==> config.mk <==
export PLATFORM = ihp-sg13g2
export DESIGN_NAME = ram_block_copier
export DESIGN_NICKNAME = d
export VERILOG_FILES = /design/src/rtl/ram_block_copier.sv
export SDC_FILE = /design/constraint.sdc
export NUM_CORES = 1
export LEC_CHECK = 0
export BUFFER_PORTS_ARGS = -buffer_cell sg13g2_buf_2
export CORE_AREA = 35 35 161 164
export CTS_CLUSTER_DIAMETER = 50
export DETAILED_ROUTE_END_ITERATION = 8
export DIE_AREA = 0 0 196 199
export HOLD_SLACK_MARGIN = 0.03
export PLACE_DENSITY = 0.62
export RECOVER_POWER = 25
export SETUP_SLACK_MARGIN = 0.1
export SLEW_MARGIN = 20
export SYNTH_ARGS = -nofsm -noshare
export SYNTH_HDL_FRONTEND = slang
export SYNTH_SLANG_ARGS = --single-unit
export TNS_END_PERCENT = 20
==> constraint.sdc <==
create_clock -name clk -period 3.9 [get_ports clk]
set_clock_uncertainty 0.05 [all_clocks]
set_input_delay 0.39 -clock clk [delete_from_list [all_inputs] [get_ports clk]]
set_output_delay 0.39 -clock clk [all_outputs]
set_load 0.05 [all_outputs]
==> src/rtl/ram_block_copier.sv <==
// Bus master for the 32x8 data RAM: overlap-safe block copy (memmove) and constant block fill.
// All outputs decode from registered state; copy walks descending when dst > src to stay overlap-safe.
module ram_block_copier #(
  parameter int unsigned DATA_W = 8,
  parameter int unsigned ADDR_W = 8,
  parameter int unsigned DEPTH  = 32,
  parameter int unsigned LEN_W  = 6
) (
  input  logic              clk,
  input  logic              reset,
  input  logic              start,
  input  logic              fill_mode,
  input  logic [ADDR_W-1:0] src_addr,
  input  logic [ADDR_W-1:0] dst_addr,
  input  logic [LEN_W-1:0]  length,
  input  logic [DATA_W-1:0] fill_value,
  output logic              busy,
  output logic              done,
  output logic              error,
  output logic              mem_read,
  output logic              mem_write,
  output logic [ADDR_W-1:0] mem_addr,
  output logic [DATA_W-1:0] mem_wdata,
  input  logic [DATA_W-1:0] mem_rdata
);

  localparam int unsigned SUM_W = LEN_W + ADDR_W;
  localparam logic [SUM_W-1:0] DEPTH_S = SUM_W'(DEPTH);
  localparam logic [LEN_W-1:0] ONE_L   = LEN_W'(1);

  typedef enum logic [1:0] {IDLE, READ, WRITE, FIN} state_e;

  state_e            state_q, state_d;
  logic              fill_q, fill_d;
  logic              desc_q, desc_d;
  logic              err_q, err_d;
  logic [ADDR_W-1:0] src_q, src_d;
  logic [ADDR_W-1:0] dst_q, dst_d;
  logic [LEN_W-1:0]  len_q, len_d;
  logic [LEN_W-1:0]  idx_q, idx_d;
  logic [DATA_W-1:0] fval_q, fval_d;
  logic [DATA_W-1:0] data_q, data_d;

  logic [SUM_W-1:0]  dst_end, src_end;
  logic              desc_n;
  logic              last_idx;

  always_comb begin
    state_d = state_q;
    fill_d  = fill_q;
    desc_d  = desc_q;
    err_d   = err_q;
    src_d   = src_q;
    dst_d   = dst_q;
    len_d   = len_q;
    idx_d   = idx_q;
    fval_d  = fval_q;
    data_d  = data_q;

    // Sums are widened so an out-of-range command can never wrap into range.
    dst_end  = SUM_W'(dst_addr) + SUM_W'(length);
    src_end  = SUM_W'(src_addr) + SUM_W'(length);
    desc_n   = !fill_mode && (dst_addr > src_addr);
    last_idx = desc_q ? (idx_q == '0) : (idx_q == len_q - ONE_L);

    unique case (state_q)
      IDLE: begin
        if (start) begin
          fill_d = fill_mode;
          src_d  = src_addr;
          dst_d  = dst_addr;
          len_d  = length;
          fval_d = fill_value;
          desc_d = desc_n;
          idx_d  = desc_n ? (length - ONE_L) : '0;
          err_d  = 1'b0;
          if (length == '0) begin
            state_d = FIN;
          end else if ((dst_end > DEPTH_S) || (!fill_mode && (src_end > DEPTH_S))) begin
            err_d   = 1'b1;
            state_d = FIN;
          end else begin
            state_d = fill_mode ? WRITE : READ;
          end
        end
      end
      READ: begin
        data_d  = mem_rdata;
        state_d = WRITE;
      end
      WRITE: begin
        if (last_idx) begin
          state_d = FIN;
        end else begin
          idx_d   = desc_q ? (idx_q - ONE_L) : (idx_q + ONE_L);
          state_d = fill_q ? WRITE : READ;
        end
      end
      FIN: begin
        state_d = IDLE;
      end
      default: state_d = IDLE;
    endcase
  end

  always_comb begin
    busy      = 1'b0;
    done      = 1'b0;
    error     = 1'b0;
    mem_read  = 1'b0;
    mem_write = 1'b0;
    mem_addr  = '0;
    mem_wdata = '0;
    unique case (state_q)
      READ: begin
        busy     = 1'b1;
        mem_read = 1'b1;
        mem_addr = src_q + ADDR_W'(idx_q);
      end
      WRITE: begin
        busy      = 1'b1;
        mem_write = 1'b1;
        mem_addr  = dst_q + ADDR_W'(idx_q);
        mem_wdata = fill_q ? fval_q : data_q;
      end
      FIN: begin
        done  = 1'b1;
        error = err_q;
      end
      default: ;
    endcase
  end

  always_ff @(posedge clk) begin
    if (reset) begin
      state_q <= IDLE;
      fill_q  <= 1'b0;
      desc_q  <= 1'b0;
      err_q   <= 1'b0;
      src_q   <= '0;
      dst_q   <= '0;
      len_q   <= '0;
      idx_q   <= '0;
      fval_q  <= '0;
      data_q  <= '0;
    end else begin
      state_q <= state_d;
      fill_q  <= fill_d;
      desc_q  <= desc_d;
      err_q   <= err_d;
      src_q   <= src_d;
      dst_q   <= dst_d;
      len_q   <= len_d;
      idx_q   <= idx_d;
      fval_q  <= fval_d;
      data_q  <= data_d;
    end
  end

endmodule
; ---- Word-level counts from Yosys, hierarchy flattened
; Index checks and enable logic that the tools add are counted.
; Widths: inputs -> output; s select.
[word_totals]
ff_bits = 49
inputBits = 42
word_cells = 61
[op_classes]
add_sub_neg = 8
n_reduce_logical = 11
eq_ne = 6
magnitude_cmp = 3
mux = 23
[ops]
columns = op, n
row1 = $mux 6, 4
row2 = $add 8x6->9, 2
row3 = $gt 9x6->1 const B, 2
row4 = $sub 6x1->6 const B, 3
row5 = $add 8x6->8, 2
row6 = $mux 8, 2
row7 = $pmux 8 s2, 1
row8 = $logic_not 6->1, 2
row9 = $mux 2, 6
row10 = $pmux 6 s2, 1
row11 = $gt 8x8->1, 1
row12 = $mux 1, 8
row13 = $pmux 2 s4, 1
row14 = $add 6x1->6 const B, 1
row15 = $eq 6x6->1, 1
row16 = $eq 2x2->1 const B, 2
row17 = $ne 2x2->1 const B, 2
row18 = $reduce_and 3->1, 1
row19 = $eq 2x1->1 const B, 1
row20 = $logic_and 1x1->1, 2
row21 = $logic_not 2->1, 1
row22 = $reduce_and 2->1, 1
row23 = $reduce_bool 2->1, 1
row24 = $reduce_or 2->1, 1
row25 = other kinds (2), 2

; ---- Depth between registers and ports, before layout
; Gate-level depths: netlist (run 1).
[depth]
ltp_word = 8
mapped_depth = 11
depth_no_buf = 8

; ---- Least setup slack after synthesis (run 1)
; No wires, ideal clock.
[synth_path]
path_kind = register to output
startpoint = register state_q[0]
endpoint = output mem_addr[7]
slack_ps = 1981
t_arrival_ps = 1479
stages_incl_launch_ff = 10
cell_sequence = dfrbpq_1 -> nand2b_2 -> buf_8 -> inv_2 -> buf_2 -> nor2_2 -> inv_1 -> and3_1 -> a221oi_1 -> nand2_1
[synth_via]
elab_chain_len = 2
elab_cells_between_ends = 3
[synth_rtl]
columns = element, line_no
row1 = start: declaration, 33  ; state_e state_q, state_d;
row2 = start signal: assignment, 147  ; state_q <= state_d;
row3 = $eq 2x2->1 / $eq 2x1->1 (equally long branches), 114  ; unique case (state_q)
row4 = $pmux 8 s2 (*), 114
row5 = end: declaration, 22  ; output logic [ADDR_W-1:0] mem_addr,
; Every way passes the cells marked *; elsewhere a longest branch is shown, timed or not.

; ---- Final worst setup path (run 1)
[layout_path]
startpoint = register state_q[1]
endpoint = output mem_addr[6]
; The elaborated chain is that of the path after synthesis.

==> metrics.cfg, run 1 <==
[timing]
period_needed_ns = 2.36
hold_violations = 0
drv_fanout = 0
finalSetupViolations = 0
slew_violations = 0
relSlewSlack_pct = 88.5
setup_tns_ns = 0
tightest_slew_ns = 0.287
period_share_pct = 60.5
rsz0062_at_grt = false
max_freq_mhz = 424
hold_ws_ns = 0.253

[clock_network]
clock_latency_ns = 0.24
cts_setup_buffers = 0
cts_tree = built
clock_path_buffers = 2
cts.clk_slew.worst_paths_ns = 0.05
cts_resized = 0
ctsHoldBuffers = 0
cts_buffers = 9
cts_sinks = 49
htree_num_levels = 3
cts_root_buf = buf_4

[synth]
synthMuxAreaShare_pct = 3.12
ys_types = 38
synth_xor_area_share_pct = 5.61
synth_top_area_share_pct = 34.4
synth_comb_area_leader = simple AND/OR/NAND/NOR gates
synth-compound-area-share_pct = 19.7
yosysWarningCount = 1
synth_top_area_cell = dfrbpq_1
synth_area_um2 = 6990
seq_area_frac_synth_pct = 34.4
avgSynthCellArea_um2 = 13.3
syn-instance-count = 526
synth_seq_cells = 49
synth-simple-area-share_pct = 28.6
synthTopCellsByArea = dfrbpq_1 34%, nand2_1 11%, a21oi_1 8.3%

[worst_setup_path]
cp_data_required_time_ns = 3.46
cp-end-kind = primary output
worst-path-max-fanout = 8
cp.arrival_ns = 1.92
worstSetupPathType = flip-flop to primary output
start_kind = flip-flop

[final_layout]
final_nets = 683
drive_gt1_share_pct = 12.4
area_growth_syn_to_layout_pct = 12.2
diodes = 0
nFillCells = 1019

[floorplanning]
initial_core_util_pct = 44.5
io_pins = 63
die_w_um = 196
die_h_um = 199
core_um2 = 15700
dieArea_um2 = 39000
num_rows = 33
nWellTaps = 0

[outcome]
status = finished clean

[routing]
firstDrtPassIters = 4
routed_wl_um = 16300
ant_nets = 0
viasPerCell = 5.89
drt-initial-drc-count = 161
num_vias = 3803
wire_per_inst_um = 25.3
drc = 0

[hold_path]
hold_path.class = flip-flop to flip-flop

[grt]
grt_pass1_wl_um = 25200
track_usage_pct = 5.53
grt_antenna_before_repair = 0
grt_max_degree = 9
grt_pass1_vias = 3899
grt_overflow_total = 0

[pwr]
p_leak_nw = 501
power_density_nw_per_um2 = 157
ir_worst_vdd_mv = 2.38

[place]
gp_congestion = 0.520
portBuffers = 62
dp_hpwl_um = 13500

[run]
drv_cap = 0

[cell families (layout without fill, tap and decap cells)]
logic type | Yosys count | in the layout
AO/OA/AOI/OAI | 137 | 137
XOR/XNOR | 27 | 27
buffers and inverters | 61 | 133
flip-flops | 49 | 49
multiplexers | 12 | 12
other | 1 | 49
AND/OR/NAND/NOR | 239 | 239
[worst max-delay path, stage by stage, from the launching register on]
cell	delay (ns)
dfrbpq_1	0.26
nand2b_2	0.17
inv_2	0.13
mux2_1	0.25
a21oi_2	0.12
o21ai_1	0.11
o21ai_1	0.23
o21ai_1	0.11
mux2_1	0.15
buf_2	0.15
[area by class of cell]
type / count / area, µm² / area share (%)
multi-input cells: 415 / 3990 / 50.9
clock inverters: 7 / 38.1 / 0.486
tie cells: 49 / 356 / 4.54
flip-flops and latches: 49 / 2400 / 30.6
repair buffers: 97 / 816 / 10.4
clock buffers: 9 / 131 / 1.67
inverters: 20 / 111 / 1.41
[per-layer routing]
| layer | track usage, % | routed length (µm) | up-vias |
|---|---|---|---|
| Metal1 | - | - | 2002 |
| Metal2 | 13.2 | 8540 | 1726 |
| Metal3 | 9.29 | 7490 | 73 |
| Metal4 | 0 | 282 | 2 |
| Metal5 | 0 | 17 | - |
[sequential cells by signal, summed over array words and instances, names as in the netlist, 2 cells and up]
name / count
src_q: 8
fval_q: 8
dst_q: 8
len_q: 6
idx_q: 6
state_q: 2
data_q: 8
[path summary, 6_finish.rpt]
path         startpoint          end  slack [ns]  cells past startpoint
min           data_q[0]    data_q[0]        0.25                      2
max reg2reg    len_q[0]     idx_q[3]        2.23                      8
max          state_q[1]  mem_addr[6]        1.54                      9
min reg2reg   data_q[0]    data_q[0]        0.25                      2
[cells in the final DEF, fill, tap and decap left out, types with 2 or more instances in the layout]
cell type	instances
nor2_1	40
xor2_1	4
mux2_1	12
buf_2	62
nor2b_1	10
nand4_1	4
a21oi_1	64
nand3_1	7
and2_1	13
and4_1	3
dfrbpq_1	49
nand2b_1	16
a22oi_1	9
nand2_1	109
or3_1	6
or2_1	5
a21oi_2	3
nor4_1	3
tiehi	49
buf_1	35
inv_1	26
xnor2_1	23
nand3b_1	2
a221oi_1	14
or4_1	2
nor3_1	13
buf_4	9
a21o_1	7
o21ai_1	40
[report_power, final]
group | switching (mW) | internal [mW] | total, mW
combinational | 0.171 | 0.104 | 0.275
clock | 0.120 | 0.0906 | 0.211
sequential | 0.0230 | 0.724 | 0.747
total | 0.314 | 0.919 | 1.23
[cells in the mapped netlist (all sizes together)]
cell type / number
and2: 14
a221oi: 14
buf: 41
inv: 20
nand2: 109
mux2: 12
nand3b: 2
xor2: 4
nor3: 13
nand3: 7
a22oi: 9
nor2: 41
nor4: 4
a21o: 7
nand2b: 17
and3: 1
tiehi: 1
or3: 6
xnor2: 23
or2: 5
nand4: 4
nor2b: 10
and4: 3
dfrbpq: 49
or4: 3
a21oi: 67
o21ai: 40
[metrics by stage]
stage / cell area [µm²] / power [mW] / std cells / utilization (%) / worst slack, ns
6_report: 7840 / 1.23 / 646 / 50.0 / 1.54
5_1_grt: 7840 / 1.29 / 646 / 50.0 / 1.36
4_1_cts: 7840 / 1.24 / 646 / 50.0 / 1.54
3_5_place_dp: 7670 / 1.03 / 630 / 48.9 / 1.82
3_3_place_gp: 7670 / 1.03 / 630 / 48.9 / 1.92
2_1_floorplan: 7330 / 0.961 / 574 / - / 1.98
(Power assumes the default switching activity.)
==> run 2: changes to the inputs <==
PLACE_DENSITY = 0.64   (was 0.62)
clock period = 2.15 ns   (was 3.9 ns; I/O delays follow)
==> run 2 against run 1 <==
Setup slack got worse by 1.3 ns. Flip-flop and latch count is the same. Wire length hardly changed. Final cell count rose by 1.9%. Combinational power is 88% higher. Critical path type unchanged. Critical endpoint unchanged. Highest routed layer is now Metal4.
==> metrics.cfg, run 2 (synthesis gave the netlist of run 1 again) <==
[outcome]
status = finished clean  ; unchanged

[floorplanning]
nWellTaps = 0  ; unchanged
dieArea_um2 = 39000  ; unchanged
die_h_um = 199  ; unchanged
core_um2 = 15700  ; unchanged
num_rows = 33  ; unchanged
io_pins = 63  ; unchanged
die_w_um = 196  ; unchanged
initial_core_util_pct = 44.5  ; unchanged

[routing]
firstDrtPassIters = 4  ; unchanged
routed_wl_um = 16300  ; about the same
wire_per_inst_um = 24.8  ; was 25.3 µm
ant_nets = 0  ; unchanged
viasPerCell = 5.74  ; was 5.89
drc = 0  ; unchanged
num_vias = 3778  ; was 3,803
drt-initial-drc-count = 171  ; was 161

[worst_setup_path]
worst-path-max-fanout = 5  ; was 8
worstSetupPathType = flip-flop to primary output  ; unchanged
cp_data_required_time_ns = 1.88  ; was 3.46 ns
startpoint = state_q[0]  ; was state_q[1]
start_kind = flip-flop  ; unchanged
reg2reg_from = len_q[0]  ; unchanged
cp-end-kind = primary output  ; unchanged
cp.arrival_ns = 1.66  ; was 1.92 ns

[grt]
track_usage_pct = 5.49  ; was 5.53%
grt_max_degree = 9  ; unchanged
grt_antenna_before_repair = 0  ; unchanged
grt_pass1_vias = 3889  ; was 3,899
grt_overflow_total = 0  ; unchanged
grt_pass1_wl_um = 24900  ; was 25,200 µm

[hold_path]
hold_path.class = input pin to flip-flop  ; was flip-flop to flip-flop
hp-start = fill_value[3]  ; was data_q[0]

[timing]
tightest_slew_ns = 0.303  ; was 0.287 ns
setup_tns_ns = 0  ; unchanged
slew_violations = 0  ; unchanged
period_needed_ns = 1.93
max_freq_mhz = 519
hold_violations = 0  ; unchanged
drv_fanout = 0  ; unchanged
period_share_pct = 89.5
rsz0062_at_grt = false  ; unchanged
hold_ws_ns = 0.0950  ; was 0.253 ns
relSlewSlack_pct = 87.9  ; was 88.5%
finalSetupViolations = 0  ; unchanged

[run]
drv_cap = 0  ; unchanged

[final_layout]
final_nets = 695  ; was 683
area.sequential_um2 = 2400  ; about the same
area_growth_syn_to_layout_pct = 14.1  ; was 12.2%
final_common_cell = nand2_1  ; unchanged
mostFrequentLayoutCells = 109 x nand2_1, 64 x a21oi_1, 62 x buf_2  ; unchanged
drive_gt1_share_pct = 13.4  ; was 12.4%
diodes = 0  ; unchanged
nFillCells = 996  ; was 1,019
multi_input_area_um2 = 3990  ; about the same

[clock_network]
htree_num_levels = 3  ; unchanged
cts.clk_slew.worst_paths_ns = 0.05  ; about the same
clock_latency_ns = 0.24  ; about the same
cts_sinks = 49  ; unchanged
cts_tree = built  ; unchanged
ctsHoldBuffers = 0  ; unchanged
cts_buffers = 9  ; unchanged
clock_path_buffers = 2  ; unchanged
cts_root_buf = buf_4  ; unchanged

[pwr]
p_leak_nw = 498  ; was 501 nW
internal-power_mw = 1.68  ; was 0.919 mW
p_switching_mw = 0.569  ; was 0.314 mW
ir_worst_vdd_mv = 15.5  ; was 2.38 mV
p_clk_share_pct = 16.8  ; was 17.1%
pwr-share-comb_pct = 22.9  ; was 22.3%
seqPwrFrac_pct = 60.3  ; was 60.6%
swShare_pct = 25.3  ; was 25.5%
power_density_nw_per_um2 = 282  ; was 157 nW/µm²

[place]
gp_congestion = 0.523  ; was 0.520
portBuffers = 62  ; unchanged
dp_hpwl_um = 13400  ; was 13,500 µm

==> run 2: layer usage <==
metal   up-vias  routed length, µm  track usage [%]
Metal5        -                  0                0
Metal4        0                226                0
Metal3       48               7410             9.09
Metal2     1700               8680             13.3
Metal1     2030                  -                -
==> run 2: power groups by stage <==
stage	clock network, mW	logic, mW	registers, mW
after detailed placement	0	0.500	1.37
after CTS	0.390	0.505	1.36
after floorplan	0	0.392	1.35
final	0.377	0.516	1.36
after global routing	0.426	0.572	1.36
after global placement	0	0.486	1.37
==> run 2: cell type report <==
cell class | instances | area share, %
multi-input combinational | 415 | 50.1
sequential | 49 | 30.2
timing repair buffer | 109 | 11.7
tie | 49 | 4.46
clock buffer | 9 | 1.64
inverter | 20 | 1.43
clock inverter | 7 | 0.478
==> run 2: what timing repair did <==
action	CTS	global route
setup endpoints to repair	4	4
pin swaps	1	4
setup buffers	3	7
gates cloned	0	0
resized for setup	0	11
==> run 2: worst paths after layout <==
path / endpoint / slack [ns] / depth (start not counted)
setup / recovery: mem_addr[6] / 0.22 / 10
setup reg to reg: idx_q[5] / 0.38 / 8
hold / removal: fval_q[3] / 0.09 / 3
hold reg to reg: dst_q[7] / 0.25 / 2
==> run 2: through the flow <==
step	power, mW	utilization [%]	area [µm²]	worst slack (ns)	std cells
CTS	2.25	50.3	7880	0.0956	651
global route	2.36	50.8	7970	0.102	658
global placement	1.86	49.0	7680	0.308	632
detailed placement	1.87	49.0	7680	0.195	632
finish	2.25	50.8	7970	0.225	658
floorplan	1.74	-	7330	0.406	574
==> run 2: critical path, cell delays in order (launching register included) <==
cell,delay (ns)
dfrbpq_2,0.19
nand2b_2,0.15
buf_8,0.11
mux2_1,0.16
nand2_1,0.13
o21ai_1,0.08
o21ai_1,0.09
buf_2,0.10
o21ai_1,0.12
mux2_1,0.20
buf_8,0.10
==> run 3: changes to the inputs <==
CORE_AREA = 35 35 151 154   (was 35 35 161 164)
DIE_AREA = 0 0 186 189   (was 0 0 196 199)
PLACE_DENSITY = 0.74   (was 0.64)
==> run 3 against run 2 <==
Final cell count is 0.46% lower. Fmax shrank 1.9%. Clock-buffer cell count is the same. First-iteration DRC count increased by 43%. Hold slack worse by 0.0048 ns. Sequential power barely moved. Total power is 0.24% lower. Wire length down 2.5%. Via count grew 1.5%. Die area decreased by 9.9%. Setup slack got worse by 0.036 ns.
==> metrics.cfg, run 3 (synthesis gave the netlist of run 1 again) <==
[clock_network]
cts_buffers = 9  ; unchanged
clock_path_buffers = 2  ; unchanged
cts_sinks = 49  ; unchanged
ctsHoldBuffers = 0  ; unchanged
cts_root_buf = buf_4  ; unchanged
clock_latency_ns = 0.24  ; about the same
cts.clk_slew.worst_paths_ns = 0.05  ; about the same
cts_tree = built  ; unchanged
htree_num_levels = 3  ; unchanged

[worst_setup_path]
ff2ff_setup_slack_ns = 0.49  ; was 0.38 ns
reg2reg_from = idx_q[4]  ; was len_q[0]
cp.arrival_ns = 1.70  ; was 1.66 ns
worstSetupPathType = flip-flop to primary output  ; unchanged
startpoint = state_q[0]  ; unchanged
worst-path-max-fanout = 5  ; unchanged
reg2regPathDepth = 9  ; was 8
r2r-end = idx_q[3]  ; was idx_q[5]
cp-end-kind = primary output  ; unchanged
cp-endpoint = mem_addr[6]  ; unchanged
cp_data_required_time_ns = 1.88  ; about the same
start_kind = flip-flop  ; unchanged

[grt]
grt_overflow_total = 0  ; unchanged
grt_pass1_wl_um = 24700  ; was 24,900 µm
grt_max_degree = 9  ; unchanged
grt_antenna_before_repair = 0  ; unchanged
grt_pass1_vias = 3845  ; was 3,889
track_usage_pct = 6.05  ; was 5.49%

[routing]
firstDrtPassIters = 4  ; unchanged
num_vias = 3836  ; was 3,778
routed_wl_um = 15900  ; was 16,300 µm
drc = 0  ; unchanged
viasPerCell = 5.86  ; was 5.74
drt-initial-drc-count = 245  ; was 171
ant_nets = 0  ; unchanged
wire_per_inst_um = 24.3  ; was 24.8 µm

[run]
drv_cap = 0  ; unchanged

[timing]
tightest_slew_ns = 0.286  ; was 0.303 ns
finalSetupViolations = 0  ; unchanged
relSlewSlack_pct = 88.6  ; was 87.9%
slew_violations = 0  ; unchanged
hold_violations = 0  ; unchanged
period_share_pct = 91.2  ; was 89.5%
setup_tns_ns = 0  ; unchanged
rsz0062_at_grt = false  ; unchanged
max_freq_mhz = 510  ; was 519 MHz
drv_fanout = 0  ; unchanged
period_needed_ns = 1.96  ; was 1.93 ns

[floorplanning]
io_pins = 63  ; unchanged
num_rows = 30  ; was 33
dieArea_um2 = 35200  ; was 39,000 µm²
core_um2 = 13100  ; was 15,700 µm²
nWellTaps = 0  ; unchanged
initial_core_util_pct = 53.3  ; was 44.5%
die_w_um = 186  ; was 196 µm
die_h_um = 189  ; was 199 µm

[hold_path]
hold_path.class = input pin to flip-flop  ; unchanged

[final_layout]
final_common_cell = nand2_1  ; unchanged
diodes = 0  ; unchanged
area_growth_syn_to_layout_pct = 13.8  ; was 14.1%
drive_gt1_share_pct = 13.6  ; was 13.4%
mostFrequentLayoutCells = 108 x nand2_1, 63 x a21oi_1, 61 x buf_2  ; was 109 x nand2_1, 64 x a21oi_1, 62 x buf_2
final_nets = 692  ; was 695
utilization_pct = 60.6  ; was 50.8%

[outcome]
status = finished clean  ; unchanged

[place]
gp_congestion = 0.513  ; was 0.523
portBuffers = 62  ; unchanged
dp_hpwl_um = 13000  ; was 13,400 µm

[pwr]
ir_worst_vdd_mv = 7.59  ; was 15.5 mV
power_density_nw_per_um2 = 282  ; about the same
p_leak_nw = 345  ; was 498 nW

-- run 3: repair_timing --
| action | in CTS | in global routing |
|---|---|---|
| gates resized for setup | 0 | 13 |
| setup endpoints to repair | 4 | 4 |
| setup buffers | 4 | 6 |
| pin swaps | 1 | 3 |
-- run 3: critical path, stage by stage (launching register included) --
cell	delay [ns]
dfrbpq_1	0.20
nand2b_2	0.16
buf_4	0.13
mux2_2	0.17
a21oi_2	0.09
o21ai_1	0.14
o21ai_1	0.08
buf_2	0.10
o21ai_1	0.11
mux2_1	0.18
buf_4	0.11
-- run 3: how the worst min path moves through the flow --
stage	start	to	slack [ns]	cells after the start
final	fill_value[4]	fval_q[4]	0.09	3
after global routing	fill_value[4]	fval_q[4]	0.07	3
after CTS	fill_value[4]	fval_q[4]	0.08	3
after detailed placement	fval_q[3]	fval_q[3]	0.24	2
after global placement	fval_q[5]	fval_q[5]	0.24	2
after floorplan	dst_q[7]	dst_q[7]	0.23	2
-- run 3: per-stage QoR --
step	cells	hold slack (ns)	power [mW]	area, µm²	setup WS (ns)
floorplan	574	0.227	1.74	7330	0.406
global placement	629	0.237	1.85	7660	0.290
detailed placement	629	0.239	1.87	7660	0.224
CTS	649	0.0830	2.24	7870	0.106
global route	655	0.0673	2.34	7950	0.0832
finish	655	0.0902	2.24	7950	0.188
-- run 3: routing by layer --
layer	wire, µm	global-route usage (%)	part of all wire [%]
Metal2	8390	15.1	53
Metal3	6990	9.61	44
Metal4	519	0	3.3
Metal5	19	0	0.12
-- run 3: layout make-up --
type / instances / area, µm²
clock buffers: 9 / 131
multi-input cells: 415 / 4000
fillers: 772 / 5170
clock inverters: 7 / 38.1
flip-flops and latches: 49 / 2400
tie cells: 49 / 356
inverters: 20 / 112
repair buffers: 106 / 911
-- run 3: where the power goes --
part	switching, mW	internal (mW)
registers	0.0403	1.31
logic	0.314	0.198
clock network	0.211	0.164
